--- src/rtl/mem_access_sequencer.sv ---
// mem_access_sequencer: sequences one SPARC V8 load / store / swap (including
// the ldd/std double-word forms) through MAR, MDR, RAM, the swap temp register
// and the register-file write port, using the MFC handshake for memory waits.
// All outputs are registered: each output flop is loaded from the value that
// belongs to the state being entered, so outputs change on the same edge as
// the state register.

module mem_access_sequencer #(
  parameter int MFC_TIMEOUT = 16,
  parameter int CW          = 5
) (
  input  logic       Clk,
  input  logic       RESET,
  input  logic       start,
  input  logic [5:0] op3,
  input  logic [4:0] rd,
  input  logic [2:0] addr_lo,
  input  logic       MFC,
  output logic       busy,
  output logic       done,
  output logic       trap,
  output logic [2:0] tt,
  output logic       MAR_Enable,
  output logic       MDR_Enable,
  output logic       MDR_Mux_select,
  output logic       RAM_enable,
  output logic [5:0] RAM_OpCode,
  output logic       temp_enable,
  output logic       reg_write,
  output logic [4:0] reg_addr,
  output logic       wb_from_temp,
  output logic       addr_plus4
);

  typedef enum logic [3:0] {
    S_IDLE  = 4'd0,
    S_MAR   = 4'd1,
    S_RREQ  = 4'd2,
    S_RWAIT = 4'd3,
    S_MDR   = 4'd4,
    S_WB    = 4'd5,
    S_SDATA = 4'd6,
    S_WREQ  = 4'd7,
    S_WWAIT = 4'd8,
    S_TMP   = 4'd9,
    S_DONE  = 4'd10,
    S_TRAP  = 4'd11
  } state_t;

  typedef enum logic [2:0] {
    K_ILL   = 3'd0,
    K_LOAD  = 3'd1,
    K_LDD   = 3'd2,
    K_STORE = 3'd3,
    K_STD   = 3'd4,
    K_SWAP  = 3'd5
  } kind_t;

  localparam logic [2:0] TT_ALIGN   = 3'b001;
  localparam logic [2:0] TT_ILLEGAL = 3'b010;
  localparam logic [2:0] TT_TIMEOUT = 3'b011;
  localparam logic [CW-1:0] CNT_LIMIT = CW'(MFC_TIMEOUT);

  // Classify an op3 value into the access kind the sequencer understands.
  function automatic kind_t op_kind(input logic [5:0] op);
    kind_t k;
    case (op)
      6'b000000, 6'b000001, 6'b000010, 6'b001001, 6'b001010: k = K_LOAD;
      6'b000011:                                             k = K_LDD;
      6'b000100, 6'b000101, 6'b000110:                       k = K_STORE;
      6'b000111:                                             k = K_STD;
      6'b001111:                                             k = K_SWAP;
      default:                                               k = K_ILL;
    endcase
    return k;
  endfunction

  // Alignment rule per access size: word/swap on 4, half on 2, double on 8.
  function automatic logic misaligned(input logic [5:0] op, input logic [2:0] a);
    logic m;
    case (op)
      6'b000000, 6'b000100, 6'b001111: m = (a[1:0] != 2'b00);
      6'b000010, 6'b001010, 6'b000110: m = a[0];
      6'b000011, 6'b000111:            m = (a != 3'b000);
      default:                         m = 1'b0;
    endcase
    return m;
  endfunction

  state_t        state_q, state_d;
  logic [5:0]    op3_q, op3_d;
  logic [4:0]    rd_q, rd_d;
  logic          half_q, half_d;
  logic [CW-1:0] cnt_q, cnt_d;
  logic [CW-1:0] cnt_inc;
  logic [2:0]    tt_q, tt_d;
  kind_t         kind_in, kind_q, kind_d;

  logic       busy_q, busy_d;
  logic       done_q, done_d;
  logic       trap_q, trap_d;
  logic       mar_en_q, mar_en_d;
  logic       mdr_en_q, mdr_en_d;
  logic       mdr_sel_q, mdr_sel_d;
  logic       ram_en_q, ram_en_d;
  logic       temp_en_q, temp_en_d;
  logic       reg_wr_q, reg_wr_d;
  logic [4:0] reg_addr_q, reg_addr_d;
  logic       wb_temp_q, wb_temp_d;
  logic       plus4_q, plus4_d;

  assign kind_in = op_kind(op3);
  assign kind_q  = op_kind(op3_q);
  assign kind_d  = op_kind(op3_d);
  assign cnt_inc = cnt_q + CW'(1);

  // Next-state logic: operand checks in IDLE, path selection and MFC timeout.
  always_comb begin
    state_d = state_q;
    op3_d   = op3_q;
    rd_d    = rd_q;
    half_d  = half_q;
    cnt_d   = '0;
    tt_d    = tt_q;
    case (state_q)
      S_IDLE: begin
        if (start) begin
          if (kind_in == K_ILL) begin
            state_d = S_TRAP;
            tt_d    = TT_ILLEGAL;
          end else if (misaligned(op3, addr_lo)) begin
            state_d = S_TRAP;
            tt_d    = TT_ALIGN;
          end else if ((kind_in == K_LDD || kind_in == K_STD) && rd[0]) begin
            state_d = S_TRAP;
            tt_d    = TT_ILLEGAL;
          end else begin
            state_d = S_MAR;
            op3_d   = op3;
            rd_d    = rd;
            half_d  = 1'b0;
          end
        end else begin
          state_d = S_IDLE;
        end
      end
      S_MAR: begin
        if (kind_q == K_STORE || kind_q == K_STD) begin
          state_d = S_SDATA;
        end else begin
          state_d = S_RREQ;
        end
      end
      S_RREQ:  state_d = S_RWAIT;
      S_RWAIT: begin
        if (MFC) begin
          state_d = S_MDR;
        end else if (cnt_inc == CNT_LIMIT) begin
          state_d = S_TRAP;
          tt_d    = TT_TIMEOUT;
        end else begin
          cnt_d = cnt_inc;
        end
      end
      S_MDR: begin
        if (kind_q == K_SWAP) begin
          state_d = S_TMP;
        end else begin
          state_d = S_WB;
        end
      end
      S_TMP:   state_d = S_SDATA;
      S_SDATA: state_d = S_WREQ;
      S_WREQ:  state_d = S_WWAIT;
      S_WWAIT: begin
        if (MFC) begin
          if (kind_q == K_SWAP) begin
            state_d = S_WB;
          end else if (kind_q == K_STD && !half_q) begin
            state_d = S_MAR;
            half_d  = 1'b1;
          end else begin
            state_d = S_DONE;
          end
        end else if (cnt_inc == CNT_LIMIT) begin
          state_d = S_TRAP;
          tt_d    = TT_TIMEOUT;
        end else begin
          cnt_d = cnt_inc;
        end
      end
      S_WB: begin
        if (kind_q == K_LDD && !half_q) begin
          state_d = S_MAR;
          half_d  = 1'b1;
        end else begin
          state_d = S_DONE;
        end
      end
      S_DONE:  state_d = S_IDLE;
      S_TRAP:  state_d = S_IDLE;
      default: state_d = S_IDLE;
    endcase
  end

  // Output decode for the state being entered, so the output flops track it.
  always_comb begin
    busy_d     = (state_d != S_IDLE);
    done_d     = 1'b0;
    trap_d     = 1'b0;
    mar_en_d   = 1'b0;
    mdr_en_d   = 1'b0;
    mdr_sel_d  = 1'b0;
    ram_en_d   = 1'b0;
    temp_en_d  = 1'b0;
    reg_wr_d   = 1'b0;
    reg_addr_d = 5'd0;
    wb_temp_d  = 1'b0;
    plus4_d    = 1'b0;
    case (state_d)
      S_MAR: begin
        mar_en_d = 1'b1;
        plus4_d  = half_d;
      end
      S_RREQ, S_RWAIT: begin
        ram_en_d  = 1'b1;
        mdr_sel_d = 1'b1;
      end
      S_MDR: begin
        mdr_en_d  = 1'b1;
        mdr_sel_d = 1'b1;
      end
      S_WB: begin
        reg_wr_d   = 1'b1;
        reg_addr_d = rd_d | {4'b0000, half_d};
        wb_temp_d  = (kind_d == K_SWAP);
      end
      S_SDATA: begin
        reg_addr_d = rd_d | {4'b0000, half_d};
        mdr_en_d   = 1'b1;
      end
      S_WREQ, S_WWAIT: ram_en_d  = 1'b1;
      S_TMP:           temp_en_d = 1'b1;
      S_DONE:          done_d    = 1'b1;
      S_TRAP:          trap_d    = 1'b1;
      default:         busy_d    = (state_d != S_IDLE);
    endcase
  end

  // State, operand latches, timeout counter and registered outputs.
  always_ff @(posedge Clk or posedge RESET) begin
    if (RESET) begin
      state_q    <= S_IDLE;
      op3_q      <= 6'd0;
      rd_q       <= 5'd0;
      half_q     <= 1'b0;
      cnt_q      <= '0;
      tt_q       <= 3'd0;
      busy_q     <= 1'b0;
      done_q     <= 1'b0;
      trap_q     <= 1'b0;
      mar_en_q   <= 1'b0;
      mdr_en_q   <= 1'b0;
      mdr_sel_q  <= 1'b0;
      ram_en_q   <= 1'b0;
      temp_en_q  <= 1'b0;
      reg_wr_q   <= 1'b0;
      reg_addr_q <= 5'd0;
      wb_temp_q  <= 1'b0;
      plus4_q    <= 1'b0;
    end else begin
      state_q    <= state_d;
      op3_q      <= op3_d;
      rd_q       <= rd_d;
      half_q     <= half_d;
      cnt_q      <= cnt_d;
      tt_q       <= tt_d;
      busy_q     <= busy_d;
      done_q     <= done_d;
      trap_q     <= trap_d;
      mar_en_q   <= mar_en_d;
      mdr_en_q   <= mdr_en_d;
      mdr_sel_q  <= mdr_sel_d;
      ram_en_q   <= ram_en_d;
      temp_en_q  <= temp_en_d;
      reg_wr_q   <= reg_wr_d;
      reg_addr_q <= reg_addr_d;
      wb_temp_q  <= wb_temp_d;
      plus4_q    <= plus4_d;
    end
  end

  assign busy           = busy_q;
  assign done           = done_q;
  assign trap           = trap_q;
  assign tt             = tt_q;
  assign MAR_Enable     = mar_en_q;
  assign MDR_Enable     = mdr_en_q;
  assign MDR_Mux_select = mdr_sel_q;
  assign RAM_enable     = ram_en_q;
  assign RAM_OpCode     = op3_q;
  assign temp_enable    = temp_en_q;
  assign reg_write      = reg_wr_q;
  assign reg_addr       = reg_addr_q;
  assign wb_from_temp   = wb_temp_q;
  assign addr_plus4     = plus4_q;

endmodule

--- config.mk ---
export PLATFORM = asap7
export DESIGN_NAME = mem_access_sequencer
export DESIGN_NICKNAME = d
export VERILOG_FILES = /design/src/rtl/mem_access_sequencer.sv
export SDC_FILE = /design/constraint.sdc
export NUM_CORES = 1
export LEC_CHECK = 0
export BUFFER_PORTS_ARGS = -buffer_cell BUFx2_ASAP7_75t_R
export CAP_MARGIN = 5
export CORE_UTILIZATION = 29
export CORNER = TC
export DETAILED_ROUTE_END_ITERATION = 6
export HOLD_SLACK_MARGIN = 5.0
export PLACE_DENSITY = 0.51
export SYNTH_ARGS = -nofsm -noshare
export SYNTH_HDL_FRONTEND = slang
export SYNTH_SLANG_ARGS = --single-unit
--- constraint.sdc ---
# times in ps, capacitances in fF
create_clock -name Clk -period 544 [get_ports Clk]
set_input_delay 27.2 -clock Clk [delete_from_list [all_inputs] [get_ports Clk]]
set_output_delay 27.2 -clock Clk [all_outputs]
set_load 2 [all_outputs]
==> impl_metrics.env, run 1 <==
export IMPL_status="completed"
export IMPL_min_period_over_period_pct=69.0
export IMPL_slowest_stage="DFFASRHQNx1"
export IMPL_p_sw_share_pct=40.8
export IMPL_maxSlewHeadroom_pct=61.6
export IMPL_antenna_left=0
export IMPL_dpl_hpwl_um=451
export IMPL_grt_pass1_vias=2117
export IMPL_clockRootBuffer="BUFx2"
export IMPL_area_delta_synth_final_pct=22.5
export IMPL_layout_setup_ws_ps=169
export IMPL_die_x_um=12.4
export IMPL_dpl_cell_count=368
export IMPL_r2r_setup_slack_ps=169
export IMPL_fin_cells=382
export IMPL_viasPerCell=5.71
export IMPL_yosysSeqAreaShare_pct=47.4
export IMPL_crit_type="register to register"
export IMPL_ios=43
export IMPL_grt_pass1_wl_um=945
export IMPL_htree_levels=2
export IMPL_drtPass1Iterations=4
export IMPL_startpoint="state_q[0]$_DFF_PP0_"
export IMPL_finalPower_uw=353
export IMPL_grt_usage_pct=4.75
export IMPL_crit_path_end_kind="register"
export IMPL_cts_buffers=5
export IMPL_grt_setup_unrepaired="no"
export IMPL_p_comb_share_pct=51.7
export IMPL_sequentialPowerShare_pct=38.1
export IMPL_slowest_delay_ps=97
export IMPL_hold_class="input port to async pin"
export IMPL_crit_chain="AND3x1, AND3x1, AO32x1, OR3x1, AND3x1, OA21x2, OA211x2"
export IMPL_yosys_top_cells_area="DFFASRHQNx1, INVx1, AND3x1"
export IMPL_regArea_um2=14.8
export IMPL_postCtsSetupRepairBufs=0
export IMPL_tns_ps=0
export IMPL_yosys_warnings=1
export IMPL_port_buffers=41
export IMPL_cp_max_fo=11
export IMPL_overflow=0
export IMPL_num_vias=2183
export IMPL_p_leak_uw=0.0250
export IMPL_reg2reg_from="state_q[0]$_DFF_PP0_"
export IMPL_cp_common_cell="AND3x1"
export IMPL_syn_inst=222
export IMPL_finalHoldViolCount=0
export IMPL_pwr_density_cell_nw_per_um2=9240
export IMPL_critPathLaunchType="register"
export IMPL_power_share_clock_pct=10.2
export IMPL_antenna_cells=0
export IMPL_final_cell_mix="BUFx2, DFFASRHQNx1, TIEHIx1, INVx1"
export IMPL_start_util_pct=29.5
export IMPL_use_m3_pct=9.25
export IMPL_ys_ff_latch=39
export IMPL_final_common_cell="BUFx2"
export IMPL_tritoncts="done"
export IMPL_min_period_ps=375
export IMPL_vdd_drop_max_uv=1820
export IMPL_synthesis_area_um2=31.2
export IMPL_die_h_um=12.4
export IMPL_synth_top_area_cell="DFFASRHQNx1"
export IMPL_finalWirelength_um=575
export IMPL_avgRoutedWirePerCell_um=1.51
export IMPL_cp_required_ps=579
export IMPL_ctsLongestPathBuffers=2
export IMPL_m4_usage_pct=1.92
export IMPL_slew_violations=0
export IMPL_fillers=570
export IMPL_grt_max_degree=40
export IMPL_internal_power_uw=209
export IMPL_nets=325
export IMPL_cts_sinks=39
export IMPL_m2_usage_pct=10.3
export IMPL_drc=0
export IMPL_clk_pin_slew_ps=32
export IMPL_synth_cell_types=38
export IMPL_r2r_end="reg_addr[2]$_DFF_PP0_"
export IMPL_drive_gt1_share_pct=35.0
export IMPL_synth_area_per_cell_um2=0.140
export IMPL_row_count=38
export IMPL_reg2regPathDepth=7
export IMPL_drv_cap=0
export IMPL_switchingPower_uw=144
export IMPL_setup_viol=0
export IMPL_max_freq_mhz=2670
export IMPL_pre_cts_ws_ps=177
export IMPL_dieArea_um2=153
export IMPL_multi_input_area_um2=13.5
export IMPL_core_area_um2=106
export IMPL_insertion_delay_ps=52
export IMPL_tightest_slew_ps=123
export IMPL_critPathArrivalTime_ps=410
export IMPL_drt_iter0_markers=59
export IMPL_grt_busiest_layer="M2"
export IMPL_hold_slack_ps=8.70
export IMPL_netlist_area_leader_share_pct=47.4
export IMPL_gp_routability_congestion=0.551
export IMPL_clock_skew_ps=4.37
export IMPL_endpoint="reg_addr[2]$_DFF_PP0_"
-- layout make-up --
type,count,share of cell area (%)
clock buffers,6,1.15
repair buffers,50,9.58
inverters,40,4.73
well taps,76,5.80
multi-input cells,131,35.5
flip-flops and latches,39,38.7
tie cells,40,4.58
-- power groups by stage --
stage	Combinational [µW]	Clock [µW]	Sequential [µW]
floorplan	162	0	129
global placement	183	0	137
detailed placement	183	0	137
CTS	184	37.0	135
global route	192	39.4	136
finish	183	35.9	134
-- worst min-delay path by stage --
stage           from           endpoint
2_1_floorplan  rd[1]  rd_q[1]$_DFF_PP0_
5_1_grt        rd[3]  rd_q[3]$_DFF_PP0_
6_report       RESET  rd_q[2]$_DFF_PP0_
4_1_cts        rd[4]  rd_q[4]$_DFF_PP0_
3_5_place_dp   rd[2]  rd_q[2]$_DFF_PP0_
3_3_place_gp   rd[2]  rd_q[2]$_DFF_PP0_
-- per-layer routing --
layer / routed length, µm / share of wire (%)
M7: 0 / 0
M6: 0 / 0
M5: 25 / 4.3
M4: 49 / 8.5
M3: 276 / 48
M2: 223 / 39
-- through the flow --
| stage | utilization (%) | area, µm² |
|---|---|---|
| after floorplan | - | 32.8 |
| after global placement | 35.1 | 37.2 |
| after detailed placement | 35.1 | 37.2 |
| after CTS | 36.1 | 38.2 |
| after global routing | 36.1 | 38.2 |
| final | 36.1 | 38.2 |
-- flip-flops by register name, summed over array words and instances, names as in the netlist --
| register | count |
|---|---|
| addr_plus4 | 1 |
| done | 1 |
| trap | 1 |
| half_q | 1 |
| wb_from_temp | 1 |
| reg_write | 1 |
| MDR_Mux_select | 1 |
| RAM_OpCode | 6 |
| state_q | 4 |
| tt | 2 |
| RAM_enable | 1 |
| MAR_Enable | 1 |
| temp_enable | 1 |
| cnt_q | 5 |
| reg_addr | 5 |
| MDR_Enable | 1 |
| rd_q | 5 |
| busy | 1 |
-- cell usage after synthesis, drive strengths merged --
library cell  number
DFFASRHQN         39
OR5                3
AND2              12
AO32               2
INV               40
AND5               3
BUF               10
OR3                7
XOR2               1
NOR2               8
AO21              11
OA211             11
NAND2             20
AOI21              5
OAI21              2
OA22               1
AOI22              1
OR2                3
MAJ                1
AO221              1
OR4                1
AOI221             1
AND3              18
TIELO              1
NAND3              3
AND4               4
OA21              12
TIEHI              1
-- critical path, delay by kind of cell, from the launching register on --
| kind | cells | cell delay [ps] |
|---|---|---|
| DFF | 1 | 97 |
| and+or+nand+nor | 4 | 168 |
| AOI/OAI and AO/OA | 3 | 92 |
-- cell families (layout without fill, tap and decap cells) --
group,count (synthesis),count (layout),share of synthesized area [%]
simple gates,82,82,25.9
fa+ha+maj,1,1,0.421
buf+inv,50,96,8.88
flops,39,39,47.4
compound gates,47,47,16.6
other cells,2,40,0.281
xor+xnor,1,1,0.514
-- repair_timing --
item / in CTS / in global routing
hold endpoints to repair: 12 / 0
hold buffers: 8 / 0
gates resized for setup: 0 / 0
(Power assumes the default switching activity.)
==> inputs of run 2 (changes only) <==
--- a/config.mk
+++ b/config.mk
@@ -11,7 +11,7 @@
 export CORNER = TC
 export DETAILED_ROUTE_END_ITERATION = 6
 export HOLD_SLACK_MARGIN = 5.0
-export PLACE_DENSITY = 0.51
+export PLACE_DENSITY = 0.52
 export SYNTH_ARGS = -nofsm -noshare
 export SYNTH_HDL_FRONTEND = slang
 export SYNTH_SLANG_ARGS = --single-unit
==> constraint.sdc (replaced) <==
# times in ps, capacitances in fF
create_clock -name Clk -period 320 [get_ports Clk]
set_input_delay 16 -clock Clk [delete_from_list [all_inputs] [get_ports Clk]]
set_output_delay 16 -clock Clk [all_outputs]
set_load 2 [all_outputs]
==> run 2 against run 1 <==
  * First-iteration DRC count down 32%
  * Non-clock buffer count up 40
  * Critical endpoint is now reg_addr[3]$_DFF_PP0_
  * Sequential share of layout area down 3.5 points
  * Wire length up 3.3%
  * Register-to-register slack worse by 170 ps
  * Sequential power up 63%
  * Critical path type unchanged
  * Flip-flop and latch count unchanged
  * Via count up 8.7%
==> impl_metrics.env, run 2 (same netlist as run 1, synthesis figures left out) <==
export IMPL_status="completed"
export IMPL_antenna_cells=0
export IMPL_drtPass1Iterations=3
export IMPL_overflow=0
export IMPL_nets=365
export IMPL_finalWirelength_um=594
export IMPL_grt_pass1_wl_um=983
export IMPL_sequentialPowerShare_pct=32.8
export IMPL_drt_iter0_markers=40
export IMPL_grt_max_degree=40
export IMPL_tritoncts="done"
export IMPL_clk_pin_slew_ps=38
export IMPL_p_comb_share_pct=57.3
export IMPL_viasPerCell=5.61
export IMPL_grt_pass1_vias=2239
export IMPL_ctsLongestPathBuffers=2
export IMPL_antenna_left=0
export IMPL_layout_setup_ws_ps=2.03
export IMPL_drive_gt1_share_pct=43.8
export IMPL_cts_sinks=39
export IMPL_min_period_over_period_pct=99.4
export IMPL_insertion_delay_ps=54
export IMPL_htree_levels=2
export IMPL_tightest_slew_ps=115
export IMPL_dpl_hpwl_um=464
export IMPL_ios=43
export IMPL_fillers=551
export IMPL_slew_violations=0
export IMPL_cts_buffers=5
export IMPL_power_share_clock_pct=9.9
export IMPL_pre_cts_ws_ps=2.65
export IMPL_vdd_drop_max_uv=4540
export IMPL_drv_cap=0
export IMPL_fin_cells=423
export IMPL_num_vias=2373
export IMPL_start_util_pct=29.5
export IMPL_final_common_cell="BUFx2"
export IMPL_row_count=38
export IMPL_crit_type="register to register"
export IMPL_p_sw_share_pct=39.3
export IMPL_utilization_pct=39.7
export IMPL_critPathArrivalTime_ps=369
export IMPL_finalHoldViolCount=0
export IMPL_final_cell_mix="BUFx2, DFFASRHQNx1, TIEHIx1, INVx1, BUFx3"
export IMPL_core_area_um2=106
export IMPL_dr_wl_m4_um=57
export IMPL_drc=0
export IMPL_cp_required_ps=371
export IMPL_min_period_ps=318
export IMPL_clock_skew_ps=5.61
export IMPL_wl_m3_um=284
export IMPL_maxSlewHeadroom_pct=63.9
export IMPL_largest_reg_flops=6
export IMPL_dieArea_um2=153
export IMPL_switchingPower_uw=263
export IMPL_area_delta_synth_final_pct=34.6
export IMPL_crit_path_end_kind="register"
export IMPL_hold_class="input port to register"
export IMPL_clockRootBuffer="BUFx2"
export IMPL_drt_m2_wl_um=229
export IMPL_pwr_density_cell_nw_per_um2=16000
export IMPL_port_buffers=41
export IMPL_gp_routability_congestion=0.584
export IMPL_cp_max_fo=5
export IMPL_max_freq_mhz=3140
export IMPL_critPathLaunchType="register"
export IMPL_internal_power_uw=407
export IMPL_avgRoutedWirePerCell_um=1.40
export IMPL_die_h_um=12.4
export IMPL_r2r_setup_slack_ps=2
export IMPL_setup_viol=0
export IMPL_grt_setup_unrepaired="yes"
export IMPL_p_leak_uw=0.0310
export IMPL_dpl_cell_count=390
export IMPL_grt_usage_pct=4.91
export IMPL_die_x_um=12.4
[run 2: changes by cell type in the layout (fill, tap and decap cells not counted)]
| cell | delta |
|---|---|
| AND3x1 | -3 |
| AND3x2 | +1 |
| BUFx3 | +30 |
| AO21x2 | +1 |
| AND3x4 | +2 |
| AO21x1 | -1 |
| INVx4 | +1 |
| BUFx2 | +8 |
| BUFx6f | +1 |
| INVx3 | +1 |
[run 2: routing by layer]
metal / up-vias / part of all wire, % / GRT usage, %
M5: 0 / 3.9 / 1.77
M2: 1294 / 39 / 10.6
M3: 108 / 48 / 9.67
M7: - / 0 / 0
M4: 24 / 9.6 / 2.05
M6: 0 / 0 / 0
M1: 947 / - / -
[run 2: stage by stage]
step	instance area, µm²	hold WS, ps	TNS (ps)	total power [µW]
final	42.0	7.34	0	670
after global routing	42.0	4.49	-20.4	699
after CTS	41.4	5.93	0	663
after detailed placement	39.2	45.1	0	581
after global placement	39.2	45.0	0	580
after floorplan	32.9	26.7	0	495
[run 2: worst max-delay path, stage by stage, from the launching register on]
cell and delay (ps):
DFFASRHQNx1 79, BUFx3 29, AO21x1 21, AO21x1 20
AO32x1 29, OR3x1 37, AND3x4 30, OA21x2 29
OA211x2 39
[run 2: path summary, 6_finish.rpt]
kind                                      startpoint                     to  depth (start not counted)
worst max-delay path            state_q[2]$_DFF_PP0_  reg_addr[3]$_DFF_PP0_                          8
worst min-delay path                          op3[4]      rd_q[0]$_DFF_PP0_                          4
worst max register to register  state_q[2]$_DFF_PP0_  reg_addr[3]$_DFF_PP0_                          8
worst min register to register     tt[0]$_DFFE_PP0P_      tt[0]$_DFFE_PP0P_                          1
max in group asynchronous                      RESET   state_q[0]$_DFF_PP0_                          4
min in group asynchronous                      RESET     cnt_q[0]$_DFF_PP0_                          4
[run 2: power by group through the flow]
stage / combinational (µW) / clock, µW / sequential (µW)
2_1_floorplan: 276 / 0 / 219
4_1_cts: 375 / 68.5 / 219
3_5_place_dp: 356 / 0 / 225
3_3_place_gp: 355 / 0 / 226
6_report: 384 / 66.3 / 219
5_1_grt: 404 / 72.7 / 222
[run 2: final cells by class]
type / instances / area, µm² / share of cell area [%]
inverters: 40 / 1.81 / 4.31
clock inverters: 2 / 0.160 / 0.382
repair buffers: 90 / 7.09 / 16.9
clock buffers: 5 / 0.365 / 0.868
flip-flops and latches: 39 / 14.8 / 35.2
tie cells: 40 / 1.75 / 4.17
well taps: 76 / 2.22 / 5.28
multi-input cells: 131 / 13.8 / 32.9
[run 2: timing repair]
action,4_1_cts,5_1_grt
gates resized for setup,2,2
endpoints found under the hold margin,53,0
hold buffers,17,0
endpoints found under the setup margin,5,9
setup buffers,4,5
pin swaps,2,10
